==> config.mk <==
export PLATFORM = ihp-sg13g2
export DESIGN_NAME = fifo_rd_arb_flat
export DESIGN_NICKNAME = d
export VERILOG_FILES = /design/src/rtl/fifo_rd_arb_if.sv /design/src/rtl/fifo_rd_arb.sv /design/src/flat_wrapper.sv
export SDC_FILE = /design/constraint.sdc
export NUM_CORES = 1
export LEC_CHECK = 0
export ABC_AREA = 0
export BUFFER_PORTS_ARGS = -buffer_cell sg13g2_buf_4
export CORE_MARGIN = 22
export CORE_UTILIZATION = 43
export CTS_CLUSTER_SIZE = 4
export DETAILED_ROUTE_END_ITERATION = 12
export HOLD_SLACK_MARGIN = 0.06
export PLACE_DENSITY = 0.87
export SLEW_MARGIN = 20
export SYNTH_ARGS = -nofsm -noshare
export SYNTH_HDL_FRONTEND = slang
export SYNTH_SLANG_ARGS = --single-unit
==> constraint.sdc <==
create_clock -name clk -period 1.3 [get_ports clk]
set_input_delay 0.13 -clock clk [delete_from_list [all_inputs] [get_ports clk]]
set_output_delay 0.13 -clock clk [all_outputs]
set_load 0.03 [all_outputs]
==> src/rtl/fifo_rd_arb_if.sv <==
// Handshake bundle between the FIFO read arbiter and its FIFO bank / downstream sink.
// The slave modport is the arbiter's view; master is the surrounding environment.
interface fifo_rd_arb_if #(
  parameter int NUM_PORTS = 4,
  parameter int W_WIDTH   = 32
);
  logic                           arb_en;
  logic [NUM_PORTS-1:0]           fifo_empty;
  logic [NUM_PORTS-1:0]           fifo_last;
  logic [NUM_PORTS*W_WIDTH-1:0]   fifo_data;
  logic                           out_ready;
  logic [NUM_PORTS-1:0]           fifo_rd_en;
  logic [NUM_PORTS-1:0]           grant;
  logic [W_WIDTH-1:0]             data_out;
  logic                           data_valid;
  logic                           busy;

  modport master (
    output arb_en, fifo_empty, fifo_last, fifo_data, out_ready,
    input  fifo_rd_en, grant, data_out, data_valid, busy
  );

  modport slave (
    input  arb_en, fifo_empty, fifo_last, fifo_data, out_ready,
    output fifo_rd_en, grant, data_out, data_valid, busy
  );
endinterface

==> src/rtl/fifo_rd_arb.sv <==
// Round-robin burst read arbiter over NUM_PORTS show-ahead FIFOs (IDLE/XFER/FLUSH).
// Define FIFO_ARB_BURST_LIMIT_EN to release a grant after MAX_BURST reads.
module fifo_rd_arb #(
  parameter int NUM_PORTS = 4,
  parameter int W_WIDTH   = 32,
  parameter int MAX_BURST = 16
) (
  input  logic          clk,
  input  logic          rst,
  fifo_rd_arb_if.slave  bus
);
  localparam int PW = (NUM_PORTS > 1) ? $clog2(NUM_PORTS) : 1;

  if (MAX_BURST < 1 || MAX_BURST > 255) begin : g_bad_burst
    $error("MAX_BURST must be in 1..255");
  end

  typedef enum logic [1:0] {IDLE, XFER, FLUSH} state_e;

  state_e               state_q;
  logic [PW-1:0]        ptr_q;
  logic [PW-1:0]        gidx_q;
  logic [NUM_PORTS-1:0] grant_q;
  logic [W_WIDTH-1:0]   data_q;
  logic                 valid_q;

  logic                 found_d;
  logic [PW-1:0]        sel_d;
  logic [PW-1:0]        cand_d;
  int                   idx_d;
  logic                 rd_d;
  logic                 last_d;
  logic                 limit_d;
  logic [W_WIDTH-1:0]   word_d;
  logic [NUM_PORTS-1:0] rd_vec_d;

  // First non-empty port strictly after the last-granted one, wrapping around.
  always_comb begin
    found_d = 1'b0;
    sel_d   = '0;
    cand_d  = '0;
    idx_d   = 0;
    for (int k = 1; k <= NUM_PORTS; k++) begin
      idx_d  = (int'(ptr_q) + k) % NUM_PORTS;
      cand_d = PW'(idx_d);
      if (!found_d && !bus.fifo_empty[cand_d]) begin
        found_d = 1'b1;
        sel_d   = cand_d;
      end
    end
  end

  always_comb begin
    word_d = '0;
    for (int i = 0; i < NUM_PORTS; i++) begin
      if (gidx_q == PW'(i)) word_d = bus.fifo_data[i*W_WIDTH +: W_WIDTH];
    end
  end

  assign rd_d   = (state_q == XFER) && bus.out_ready && bus.arb_en &&
                  !bus.fifo_empty[gidx_q] && !rst;
  assign last_d = bus.fifo_last[gidx_q];

  always_comb begin
    rd_vec_d         = '0;
    rd_vec_d[gidx_q] = rd_d;
  end

`ifdef FIFO_ARB_BURST_LIMIT_EN
  logic [7:0] burst_q;

  // Cleared while idle so every new grant starts counting from zero.
  always_ff @(posedge clk) begin
    if (rst || state_q == IDLE) burst_q <= '0;
    else if (rd_d)              burst_q <= burst_q + 8'd1;
  end

  assign limit_d = (burst_q == 8'(MAX_BURST - 1));
`else
  assign limit_d = 1'b0;
`endif

  always_ff @(posedge clk) begin
    if (rst) begin
      state_q <= IDLE;
      ptr_q   <= PW'(NUM_PORTS - 1);
      gidx_q  <= '0;
      grant_q <= '0;
      data_q  <= '0;
      valid_q <= 1'b0;
    end else begin
      valid_q <= rd_d;
      if (rd_d) data_q <= word_d;
      case (state_q)
        IDLE: begin
          if (bus.arb_en && found_d) begin
            state_q <= XFER;
            gidx_q  <= sel_d;
            ptr_q   <= sel_d;
            grant_q <= NUM_PORTS'(1) << sel_d;
          end
        end
        XFER: begin
          if (rd_d) begin
            if (last_d || limit_d) begin
              state_q <= FLUSH;
              grant_q <= '0;
            end
          end else if (bus.fifo_empty[gidx_q] || !bus.arb_en) begin
            state_q <= FLUSH;
            grant_q <= '0;
          end
        end
        FLUSH:   state_q <= IDLE;
        default: state_q <= IDLE;
      endcase
    end
  end

  // Outputs are masked while rst is high so a word read just before reset never surfaces.
  assign bus.fifo_rd_en = rd_vec_d;
  assign bus.grant      = rst ? '0 : grant_q;
  assign bus.data_out   = rst ? '0 : data_q;
  assign bus.data_valid = valid_q && !rst;
  assign bus.busy       = (state_q != IDLE) && !rst;
endmodule

==> src/flat_wrapper.sv <==
// flat-port wrapper written by rule: the top's interface ports become plain ports
module fifo_rd_arb_flat 
#(
  parameter int NUM_PORTS = 4,
  parameter int W_WIDTH   = 32,
  parameter int MAX_BURST = 16
)
  (clk, rst, bus_arb_en, bus_fifo_empty, bus_fifo_last, bus_fifo_data, bus_out_ready, bus_fifo_rd_en, bus_grant, bus_data_out, bus_data_valid, bus_busy);
  fifo_rd_arb_if #(.NUM_PORTS(NUM_PORTS), .W_WIDTH(W_WIDTH)) bus_i ();
  input  logic clk;
  input  logic rst;
  input wire logic [$bits(bus_i.arb_en)-1:0] bus_arb_en;
  input wire logic [$bits(bus_i.fifo_empty)-1:0] bus_fifo_empty;
  input wire logic [$bits(bus_i.fifo_last)-1:0] bus_fifo_last;
  input wire logic [$bits(bus_i.fifo_data)-1:0] bus_fifo_data;
  input wire logic [$bits(bus_i.out_ready)-1:0] bus_out_ready;
  output wire logic [$bits(bus_i.fifo_rd_en)-1:0] bus_fifo_rd_en;
  output wire logic [$bits(bus_i.grant)-1:0] bus_grant;
  output wire logic [$bits(bus_i.data_out)-1:0] bus_data_out;
  output wire logic [$bits(bus_i.data_valid)-1:0] bus_data_valid;
  output wire logic [$bits(bus_i.busy)-1:0] bus_busy;
  assign bus_i.arb_en = bus_arb_en;
  assign bus_i.fifo_empty = bus_fifo_empty;
  assign bus_i.fifo_last = bus_fifo_last;
  assign bus_i.fifo_data = bus_fifo_data;
  assign bus_i.out_ready = bus_out_ready;
  assign bus_fifo_rd_en = bus_i.fifo_rd_en;
  assign bus_grant = bus_i.grant;
  assign bus_data_out = bus_i.data_out;
  assign bus_data_valid = bus_i.data_valid;
  assign bus_busy = bus_i.busy;
  fifo_rd_arb #(.NUM_PORTS(NUM_PORTS), .W_WIDTH(W_WIDTH), .MAX_BURST(MAX_BURST)) u_core (.clk(clk), .rst(rst), .bus(bus_i));
endmodule
# Word-level counts from Yosys, hierarchy flattened
# Cells that the tools add are included.
[op_classes]
n_mux = 38
add_sub_neg = 4
reduce_logical = 27
n_bitwise = 1
eq_ne = 7
shift = 1
magnitude_cmp = 6
[op_table]
columns = ["op", "n"]
rows = [
  ["32-bit 2-to-1 mux", 5],
  ["4-bit 2-to-1 mux", 5],
  ["2-bit 2-to-1 mux", 8],
  ["2-bit by 3-bit less-than comparator with 1-bit output (second input constant)", 5],
  ["1-bit binary-select mux with 2-bit select", 6],
  ["1-bit logical AND", 11],
  ["1-bit 2-to-1 mux", 11],
  ["1-bit logical NOT", 8],
  ["4-bit one-hot mux with 2 select lines", 1],
  ["2-bit by 1-bit adder with 2-bit output (second input constant)", 2],
  ["2-bit adder (second input constant)", 2],
  ["4-bit bitwise AND", 1],
  ["2-bit by 1-bit == test with 1-bit output (second input constant)", 2],
  ["2-bit == test (second input constant)", 2],
  ["2-bit logical NOT", 2],
  ["2-bit one-hot mux with 2 select lines", 1],
  ["4-bit AND reduction", 1],
  ["2-bit nonzero test", 2],
  ["1-bit by 2-bit left shift with 4-bit output (first input constant)", 1],
  ["3-bit by 2-bit inequality test with 1-bit output (second input constant)", 1],
  ["3-bit inequality test (second input constant)", 1],
  ["3-bit AND reduction", 1],
  ["1-bit demux with 2-bit select", 1],
  ["2-bit by 1-bit greater-or-equal comparator with 1-bit output (second input constant)", 1],
  ["3 further kinds", 3],
]
[word_totals]
regBits = 43
wordCells = 90
inputBits = 140
out_inout_bits = 42

# Longest topological paths before layout
# Gate-level depths: netlist of run 1.
[logic_depth]
ltp_word = 15
ltp_mapped = 7
mapped_depth_nobuf = 5

# Worst setup path before layout of run 1
# OpenSTA, ideal clock, no wires.
[synth_timing]
path_kind = "reg2out"
start = "register u_core.gidx_q[1]"
end = "output port bus_fifo_rd_en[1]"
t_required_ps = 1170
path_stages_with_launch = 8
slack_ps = 37
arrival_time_ps = 1133
path_buffers = 2
path_cell_list = "dfrbpq_1 -> mux4_1 -> or2_1 -> nor3_2 -> buf_8 -> buf_16 -> nand2_1 -> nor2_1"
[synth_between]
elab_chain_cells = 6
elab_cells_between_ends = 11
cone_classes = "order compare: 2; mux: 4; bitwise: 1; reduce/logical: 4"
[synth_lines]
columns = ["item", "line_no", "source"]
rows = [
  ["start, declared", "fifo_rd_arb.sv:22", "logic [PW-1:0] gidx_q;"],
  ["start signal, assigned", "fifo_rd_arb.sv:98", "gidx_q <= sel_d;"],
  ["branches (longest 5 deep; another with 2-bit by 3-bit less-than comparator with 1-bit output)", "--", ""],
  ["4-bit bitwise AND (no source line) (*)", "--", ""],
  ["end, declared", "flat_wrapper.sv:17", "output wire logic [$bits(bus_i.fifo_rd_en)-1:0] bus_fifo_rd_en;"],
]
# Every way passes the cells marked *. The select of a mux whose other input is x is not followed.

# Worst setup path after layout of run 1
[layout_timing]
start = "register u_core.gidx_q[1]"
end = "output port bus_fifo_rd_en[0]"
# Same word-level chain as after synthesis.

==> results of run 1 <==
==> power by group through the flow <==
stage,combinational (W),clock (W),sequential (W)
floorplan,0.000392,0,0.00186
global placement,0.000673,0,0.00186
detailed placement,0.000688,0,0.00187
CTS,0.000691,0.000587,0.00184
global route,0.000735,0.000633,0.00184
finish,0.000695,0.000564,0.00184
==> metal layers <==
| layer | vias up | GRT usage, % | share of wire [%] |
|---|---|---|---|
| Metal1 | 1358 | - | - |
| Metal2 | 1077 | 22.2 | 55 |
| Metal3 | 36 | 12.8 | 44 |
| Metal4 | 0 | 0 | 1.6 |
| Metal5 | - | 0 | 0 |
==> cell usage after synthesis <==
library cell,count,share of area [%]
nand2_1,5,0.69
or2_1,2,0.35
nor2b_1,41,7.1
nand2b_1,2,0.35
buf_1,9,1.2
a221oi_1,2,0.55
buf_8,2,0.90
nand4_1,1,0.21
nor2_1,8,1.1
and4_1,1,0.28
or3_1,1,0.24
o21ai_1,3,0.52
nor2b_2,2,0.48
inv_1,6,0.62
dfrbpq_1,43,40
nand3b_1,1,0.24
nor4_1,1,0.21
buf_4,1,0.28
buf_16,4,3.5
a22oi_1,2,0.41
nor3_1,1,0.17
buf_2,2,0.35
tiehi,1,0.14
nand3_1,1,0.17
nor3_2,1,0.31
and3_1,2,0.48
and2_1,5,0.87
mux2_1,36,12
a21oi_1,5,0.87
mux4_1,34,25
==> per-stage QoR <==
| step | total power (W) | setup slack, ns | utilization, % |
|---|---|---|---|
| 2_1_floorplan | 0.00226 | 0.0368 | - |
| 3_3_place_gp | 0.00254 | 0.0517 | 67.2 |
| 3_5_place_dp | 0.00255 | 0.00677 | 67.2 |
| 4_1_cts | 0.00312 | -0.147 | 69.1 |
| 5_1_grt | 0.00321 | -0.214 | 69.6 |
| 6_report | 0.00310 | -0.147 | 69.6 |
==> layout make-up <==
type                       count  share of cell area [%]
tie                           43                    3.72
sequential                    43                    25.1
inverter                       6                   0.389
multi-input combinational    157                    33.0
timing repair buffer         214                    35.8
clock buffer                   9                    1.56
clock inverter                 5                   0.324
==> critical path: stages (launching register included) <==
cell and delay [ns]:
dfrbpq_2 0.20, mux4_1 0.22, or2_1 0.13, nor3_2 0.08, buf_2 0.11, nor2b_2 0.12
nor2b_2 0.13, buf_8 0.10
==> state kept, by name, summed over array words and instances (netlist names) <==
name            count
u_core.state_q      2
u_core.ptr_q        2
u_core.gidx_q       2
u_core.valid_q      1
u_core.grant_q      4
u_core.data_q      32
==> cell families (layout without fill, tap and decap cells) <==
group                  Yosys count  after routing  synth area share (%)
AOI/OAI and AO/OA               12             12                  2.35
buffers and inverters           24            234                  6.86
DFF                             43             43                  40.2
muxes                           70             70                  37.2
other                            1             43                 0.139
and+or+nand+nor                 75             75                  13.3
==> repair_timing <==
item	4_1_cts	5_1_grt
gates resized for setup	5	7
setup buffers	3	2
endpoints found under the setup margin	4	25
endpoints found under the hold margin	0	0
pin swaps	2	3
==> worst max path at each step <==
stage                                     endpoint  slack (ns)
floorplan                        bus_fifo_rd_en[1]        0.04
global placement    u_core.grant_q[3]$_SDFFE_PP0P_        0.05
detailed placement   u_core.data_q[7]$_SDFFE_PP0P_       0.007
CTS                              bus_fifo_rd_en[0]       -0.15
global route                     bus_fifo_rd_en[1]       -0.21
finish                           bus_fifo_rd_en[0]       -0.15
==> flow_summary.toml, run 1 <==
[cts]
clk_path_buf_depth = 2
cts_tree = "done"
clk_pin_slew_worst_paths_ns = 0.05
cts.sinks = 43
cts_hold_buf = 0
clock_latency_ns = 0.22
cts_root_buffer = "buf_4"
cts-buffers-inserted = 9
cts_max_level = 3

[synth]
postSynthCellCount = 225
syn_avg_cell_area_um2 = 23.3
synth_area_um2 = 5240
ys_types = 30
synth_seq_cells = 43
synth-seq-area-share_pct = 40.2
yosysWarnings = 1

[finish]
ff_latch_area_um2 = 2110
drive_above_1_share_pct = 43.6
area_delta_synth_final_pct = 60.1
final_cells = 477
final_common_cell = "buf_4"
stdcell_area_um2 = 8390
mostFrequentLayoutCells = "190 x buf_4, 43 x tiehi, 42 x dfrbpq_1"
antenna_cells = 0
fillers = 548
fin_nets = 614
multi_input_area_um2 = 2770

[die]
core-area_um2 = 12000
rows = 29
taps = 0
die_w_um = 154
initial_core_util_pct = 43.5
ioPinCount = 182
fp.dieH_um = 154
die_area_um2 = 23800

[run_status]
violations = "negative setup slack"
status = "finished with violations"

[place]
dp_hpwl_um = 13200
portBuffers = 181
placed_cells = 458
finalWeightedCongestion = 0.629
dpl_cell_area_um2 = 8100

[timing]
holdWs_ns = 0.203
skew_ns = 0.00442
rsz0062_at_grt = "yes"
hold_viol = 0
fin_ws_ns = -0.147
finalCritPeriodShare_pct = 111
fmax_mhz = 691
setup_violations = 4
slew_violations = 0
final.min_clock_period_ns = 1.45
setup_tns_ns = -0.516
drv_fanout = 0
slew_headroom_pct = 87.7
tightest_slew_ns = 0.309

[grt]
grt.overflow.total = 0
grt_util_all_layers_pct = 8.47
grt_pass1_vias = 2687
grt_pass1_wl_um = 21600
grt_max_degree = 9
grt_antenna_before_repair = 0

[route]
drtIter0Drc = 131
avgViaCountPerCell = 5.18
routedWlPerCell_um = 31.3
route.metal3.wl_um = 6520
first_pass_iters = 6
ant_nets = 0
wirelength_um = 14900
vias = 2471
drc_errors = 0
metal2_length_um = 8180
wl_metal4_um = 232

[min_path]
hold_path_depth = 3
holdPathEnd = "u_core.state_q[0]$_SDFFE_PP0P_"
worst_hold_startpoint = "bus_arb_en"
hp-class = "in -> reg"

[power_and_ir_drop]
power_density_nw_per_um2 = 370
p_leak_nw = 309
seqPwrFrac_pct = 59.4
ir_worst_vdd_mv = 8.54
p_comb_share_pct = 22.4
intPower_w = 0.00256
clkPwrFrac_pct = 18.2
switching_share_pct = 17.4
p_sw_w = 0.000540

[setup_path]
worstSetupPathType = "reg -> out"
startpoint = "u_core.gidx_q[1]$_SDFFE_PP0P_"
required_ns = 1.17
r2r-start = "u_core.gidx_q[1]$_SDFFE_PP0P_"
worst-r2r-cell-count = 7
end_kind = "output port"
r2r_setup_slack_ns = 0.03
worst_r2r_endpoint = "u_core.grant_q[3]$_SDFFE_PP0P_"
start_kind = "flop"
cp.arrival_ns = 1.32
critPathMaxFanout = 2

[run]
cap_violations = 0
Power figures use the tool's default switching activity.
==> run 2: changes to the inputs <==
ABC_AREA = 1   (was 0)
==> flow_summary.toml, run 2 <==
[run_status]
status = "finished with violations"
violations = "negative setup slack"

[timing]
finalCritPeriodShare_pct = 102
setup_tns_ns = -0.0235
fmax_mhz = 758
slew_violations = 0
hold_viol = 0
fin_ws_ns = -0.0196
slew_headroom_pct = 92.8
final.min_clock_period_ns = 1.32
tightest_slew_ns = 0.181
skew_ns = 0.00550
rsz0062_at_grt = "yes"
drv_fanout = 0
setup_violations = 2

[min_path]
hp-class = "in -> reg"

[route]
drtIter0Drc = 166
wl_metal4_um = 500
routedWlPerCell_um = 26.9
ant_nets = 0
first_pass_iters = 4
route.metal3.wl_um = 8280
wirelength_um = 17800
metal2_length_um = 8980
avgViaCountPerCell = 5.34
drc_errors = 0
vias = 3529

[place]
dp_slack_ns = -0.0281
dp_hpwl_um = 15300
finalWeightedCongestion = 0.611
portBuffers = 181

[synth]
synth_top_area_share_pct = 40.0
synth_top_area_cell = "dfrbpq_1"
synth_commonest_cells = "75 x nand2_1, 64 x a22oi_1, 43 x dfrbpq_1, 42 x nor2b_1, 34 x o21ai_1"
yosys-top-cells-area = "dfrbpq_1 40%, a22oi_1 13%, nand2_1 10%"
synth_area_um2 = 5270
ys_types = 27
synth-seq-area-share_pct = 40.0
postSynthCellCount = 394
synth_ff_type = "dfrbpq_1"
synth_most_common_cell = "nand2_1"
synth_seq_cells = 43
yosysWarnings = 1
syn_avg_cell_area_um2 = 13.4

[cts]
cts_tree = "done"
cts.sinks = 43
cts_hold_buf = 0
clk_path_buf_depth = 2
clk_pin_slew_worst_paths_ns = 0.05
clock_latency_ns = 0.23
cts-buffers-inserted = 9
cts_root_buffer = "buf_4"
cts_max_level = 3

[finish]
fillers = 580
drive_above_1_share_pct = 36.3
largest_reg_flops = 32
antenna_cells = 0
regMostFlops = "u_core.data_q"
mostFrequentLayoutCells = "191 x buf_4, 71 x nand2_1, 64 x a22oi_1"
fin_util_pct = 71.6
reg_top3 = "u_core.data_q (32), u_core.grant_q (4)"
area_delta_synth_final_pct = 64.5
final_common_cell = "buf_4"
fin_nets = 798

[die]
initial_core_util_pct = 43.5
die_w_um = 155
core-area_um2 = 12100
taps = 0
die_area_um2 = 23900
fp.dieH_um = 155
rows = 29
ioPinCount = 182

[run]
cap_violations = 0

[setup_path]
start_kind = "flop"
critPathMaxFanout = 4
end_kind = "output port"
required_ns = 1.17
cp.arrival_ns = 1.19
worstSetupPathType = "reg -> out"

[grt]
grt_pass1_wl_um = 25900
grt_antenna_before_repair = 0
grt_max_degree = 9
grt_pass1_vias = 3587
grt_util_all_layers_pct = 9.90
grt.overflow.total = 0

[power_and_ir_drop]
power_density_nw_per_um2 = 507
ir_worst_vdd_mv = 11.2
p_leak_nw = 292
finalPower_w = 0.00440
-- run 2: changes by cell type in the layout (fill, tap and decap cells not counted), sizes merged, moves of 24 or more --
cell,before,now
mux4,34,0
buf,223,247
o21ai,3,34
and2,5,33
mux2,36,0
a22oi,2,64
nand2,5,82
-- run 2: path summary, 6_finish.rpt --
path	cells past startpoint	end	from	slack, ns
max	9	bus_fifo_rd_en[3]	u_core.gidx_q[1]$_SDFFE_PP0P_	-0.02
max reg2reg	11	u_core.data_q[10]$_SDFFE_PP0P_	u_core.gidx_q[1]$_SDFFE_PP0P_	0.01
min	4	u_core.data_q[18]$_SDFFE_PP0P_	bus_fifo_data[50]	0.19
min reg2reg	3	u_core.data_q[18]$_SDFFE_PP0P_	u_core.data_q[18]$_SDFFE_PP0P_	0.36
-- run 2: area by class of cell --
class / count / area [um2] / share of cell area (%)
Timing Repair Buffer: 238 / 3190 / 36.8
Tie cell: 43 / 312 / 3.60
Clock buffer: 9 / 131 / 1.51
Inverter: 20 / 125 / 1.45
Sequential cell: 43 / 2110 / 24.4
Multi-Input combinational cell: 303 / 2770 / 31.9
Clock inverter: 5 / 27.2 / 0.314
-- run 2: report_power, final --
part | internal [W] | total, W | switching [W]
Sequential | 0.00195 | 0.00200 | 0.0000579
Clock | 0.000266 | 0.000578 | 0.000312
Combinational | 0.000865 | 0.00181 | 0.000948
Total | 0.00308 | 0.00440 | 0.00132
-- run 2: cell families (layout without fill, tap and decap cells) --
family                 count (synthesis)  count (layout)  synth area share [%]
flip-flops                            43              43                  40.0
XOR/XNOR                               2               2                 0.552
AND/OR/NAND/NOR                      197             197                  31.3
buffers and inverters                 47             272                  7.86
AO/OA/AOI/OAI                        104             104                  20.1
other                                  1              43                 0.138
-- run 2: layer usage --
metal / up-vias / GRT usage, % / share of wire, %
Metal5: - / 0 / 0
Metal1: 1855 / - / -
Metal2: 1587 / 24.4 / 51
Metal3: 87 / 16.2 / 47
Metal4: 0 / 0 / 2.8
-- run 2: what timing repair did --
item                       4_1_cts  5_1_grt
pin swaps                        3        5
setup buffers                   12        2
resized for setup               28       14
setup endpoints to repair       14       42
-- run 2: critical path, stage by stage (launching register included) --
cell	delay, ns
dfrbpq_2	0.21
inv_2	0.04
nor2_2	0.04
nand2_2	0.04
nand3_1	0.12
nor3_2	0.12
nand2_2	0.12
buf_8	0.10
nor2_2	0.08
buf_8	0.10
-- run 2: metrics by stage --
stage / hold WS [ns] / std cells / cell area (um2)
after floorplan: 0.323 / 436 / 5570
after detailed placement: 0.348 / 635 / 8250
after global routing: 0.160 / 661 / 8660
after global placement: 0.344 / 635 / 8250
final: 0.186 / 661 / 8660
after CTS: 0.177 / 661 / 8590
==> run 3: changes to the inputs <==
CTS_BUF_LIST = sg13g2_buf_16   (was default)
==> flow_summary.toml, run 3 (synthesis results as in run 2) <==
[route]
ant_nets = 0
drtIter0Drc = 182
first_pass_iters = 4
wirelength_um = 18200
metal2_length_um = 9010
vias = 3578
drc_errors = 0
route.metal3.wl_um = 8250
wl_metal4_um = 900
avgViaCountPerCell = 5.42
routedWlPerCell_um = 27.5

[finish]
fin_nets = 797
drive_above_1_share_pct = 37.6
reg_top3 = "u_core.data_q (32), u_core.grant_q (4)"
mostFrequentLayoutCells = "181 x buf_4, 67 x nand2_1, 64 x a22oi_1"
final_cells = 660
final_common_cell = "buf_4"
fillers = 556
area_delta_synth_final_pct = 69.8
antenna_cells = 0
regMostFlops = "u_core.data_q"
largest_reg_flops = 32
fin_util_pct = 73.9

[place]
placed_cells = 635
portBuffers = 181
dp_hpwl_um = 15300
finalWeightedCongestion = 0.611

[timing]
drv_fanout = 0
hold_viol = 0
tightest_slew_ns = 0.177
setup_violations = 0
fmax_mhz = 781
slew_headroom_pct = 92.9
rsz0062_at_grt = "yes"
slew_violations = 0
finalCritPeriodShare_pct = 98.5
holdWs_ns = 0.259
final.min_clock_period_ns = 1.28
skew_ns = 0.00331

[grt]
grt_util_all_layers_pct = 10.0
grt_pass1_wl_um = 26200
grt_pass1_vias = 3562
grt_max_degree = 9
grt.overflow.total = 0
grt_antenna_before_repair = 0

[setup_path]
worst-r2r-cell-count = 13
startpoint = "u_core.gidx_q[1]$_SDFFE_PP0P_"
r2r-start = "u_core.ptr_q[0]$_SDFFE_PP1P_"
crit_end = "bus_fifo_rd_en[3]"
critPathMaxFanout = 5
worst_r2r_endpoint = "u_core.grant_q[2]$_SDFFE_PP0P_"
end_kind = "output port"
required_ns = 1.17
cp.arrival_ns = 1.15
worstSetupPathType = "reg -> out"
start_kind = "flop"
r2r_setup_slack_ns = 0.06

[cts]
cts_tree = "done"
cts_max_level = 3
cts-buffers-inserted = 9
clk_pin_slew_worst_paths_ns = 0.02
cts.sinks = 43
clock_latency_ns = 0.16
cts_hold_buf = 0
cts_root_buffer = "buf_16"
clk_path_buf_depth = 2

[power_and_ir_drop]
p_leak_nw = 283
ir_worst_vdd_mv = 7.94
power_density_nw_per_um2 = 592

[die]
die_area_um2 = 23900
initial_core_util_pct = 43.5
rows = 29
die_w_um = 155
core-area_um2 = 12100
ioPinCount = 182
taps = 0
fp.dieH_um = 155

[run_status]
status = "completed"

[run]
cap_violations = 0

[min_path]
hp-class = "in -> reg"
## run 3: changes by cell type in the layout (fill, tap and decap cells not counted), sizes merged
cell  before  now
buf      247  246
## run 3: critical path: stages, from the launching register on
cell,delay (ns)
dfrbpq_2,0.21
inv_2,0.04
nor2_2,0.04
nand2_2,0.04
nand3_1,0.13
nor3_2,0.12
nand2_2,0.12
buf_8,0.11
nor2_2,0.08
buf_8,0.10
## run 3: repair_timing
item                       CTS  global route
setup endpoints to repair   21            31
gates resized for setup     17            29
setup buffers                7             5
pin swaps                    2            15
## run 3: worst min-delay path by stage
| stage | start | to | slack, ns | cells after the start |
|---|---|---|---|---|
| 2_1_floorplan | u_core.gidx_q[1]$_SDFFE_PP0P_ | u_core.gidx_q[1]$_SDFFE_PP0P_ | 0.32 | 2 |
| 3_3_place_gp | u_core.data_q[11]$_SDFFE_PP0P_ | u_core.data_q[11]$_SDFFE_PP0P_ | 0.34 | 3 |
| 3_5_place_dp | u_core.data_q[17]$_SDFFE_PP0P_ | u_core.data_q[17]$_SDFFE_PP0P_ | 0.35 | 3 |
| 4_1_cts | bus_fifo_data[122] | u_core.data_q[26]$_SDFFE_PP0P_ | 0.24 | 4 |
| 5_1_grt | bus_fifo_data[50] | u_core.data_q[18]$_SDFFE_PP0P_ | 0.25 | 4 |
| 6_report | bus_fifo_data[122] | u_core.data_q[26]$_SDFFE_PP0P_ | 0.26 | 4 |
## run 3: per-stage QoR
| stage | power [W] | cell area, um2 | worst slack [ns] | TNS [ns] |
|---|---|---|---|---|
| 2_1_floorplan | 0.00314 | 5570 | 0.0801 | 0 |
| 3_3_place_gp | 0.00366 | 8250 | 0.0293 | 0 |
| 3_5_place_dp | 0.00372 | 8250 | -0.0281 | -0.0633 |
| 4_1_cts | 0.00522 | 8790 | -0.0260 | -0.0314 |
| 5_1_grt | 0.00555 | 8940 | -0.0596 | -0.320 |
| 6_report | 0.00529 | 8940 | 0.0190 | 0 |
## run 3: final cells by class
type	instances	area (um2)	area share (%)
Multi-Input combinational cell	303	2790	31.2
Sequential cell	43	2110	23.6
Clock inverter	5	27.2	0.304
Inverter	20	131	1.46
Timing Repair Buffer	237	3160	35.4
Tie cell	43	312	3.49
Clock buffer	9	408	4.57
## run 3: report_power, final
| group | internal (W) | switching, W |
|---|---|---|
| combinational | 0.000864 | 0.000961 |
| clock | 0.00102 | 0.000430 |
| sequential | 0.00196 | 0.0000614 |
| total | 0.00384 | 0.00145 |
## run 3: routing by layer
layer / global-route usage [%] / share of wire, % / up-vias
Metal5: 0 / 0.011 / -
Metal4: 0.116 / 5.0 / 2
Metal3: 16.0 / 45 / 126
Metal2: 25.1 / 50 / 1597
Metal1: - / - / 1853
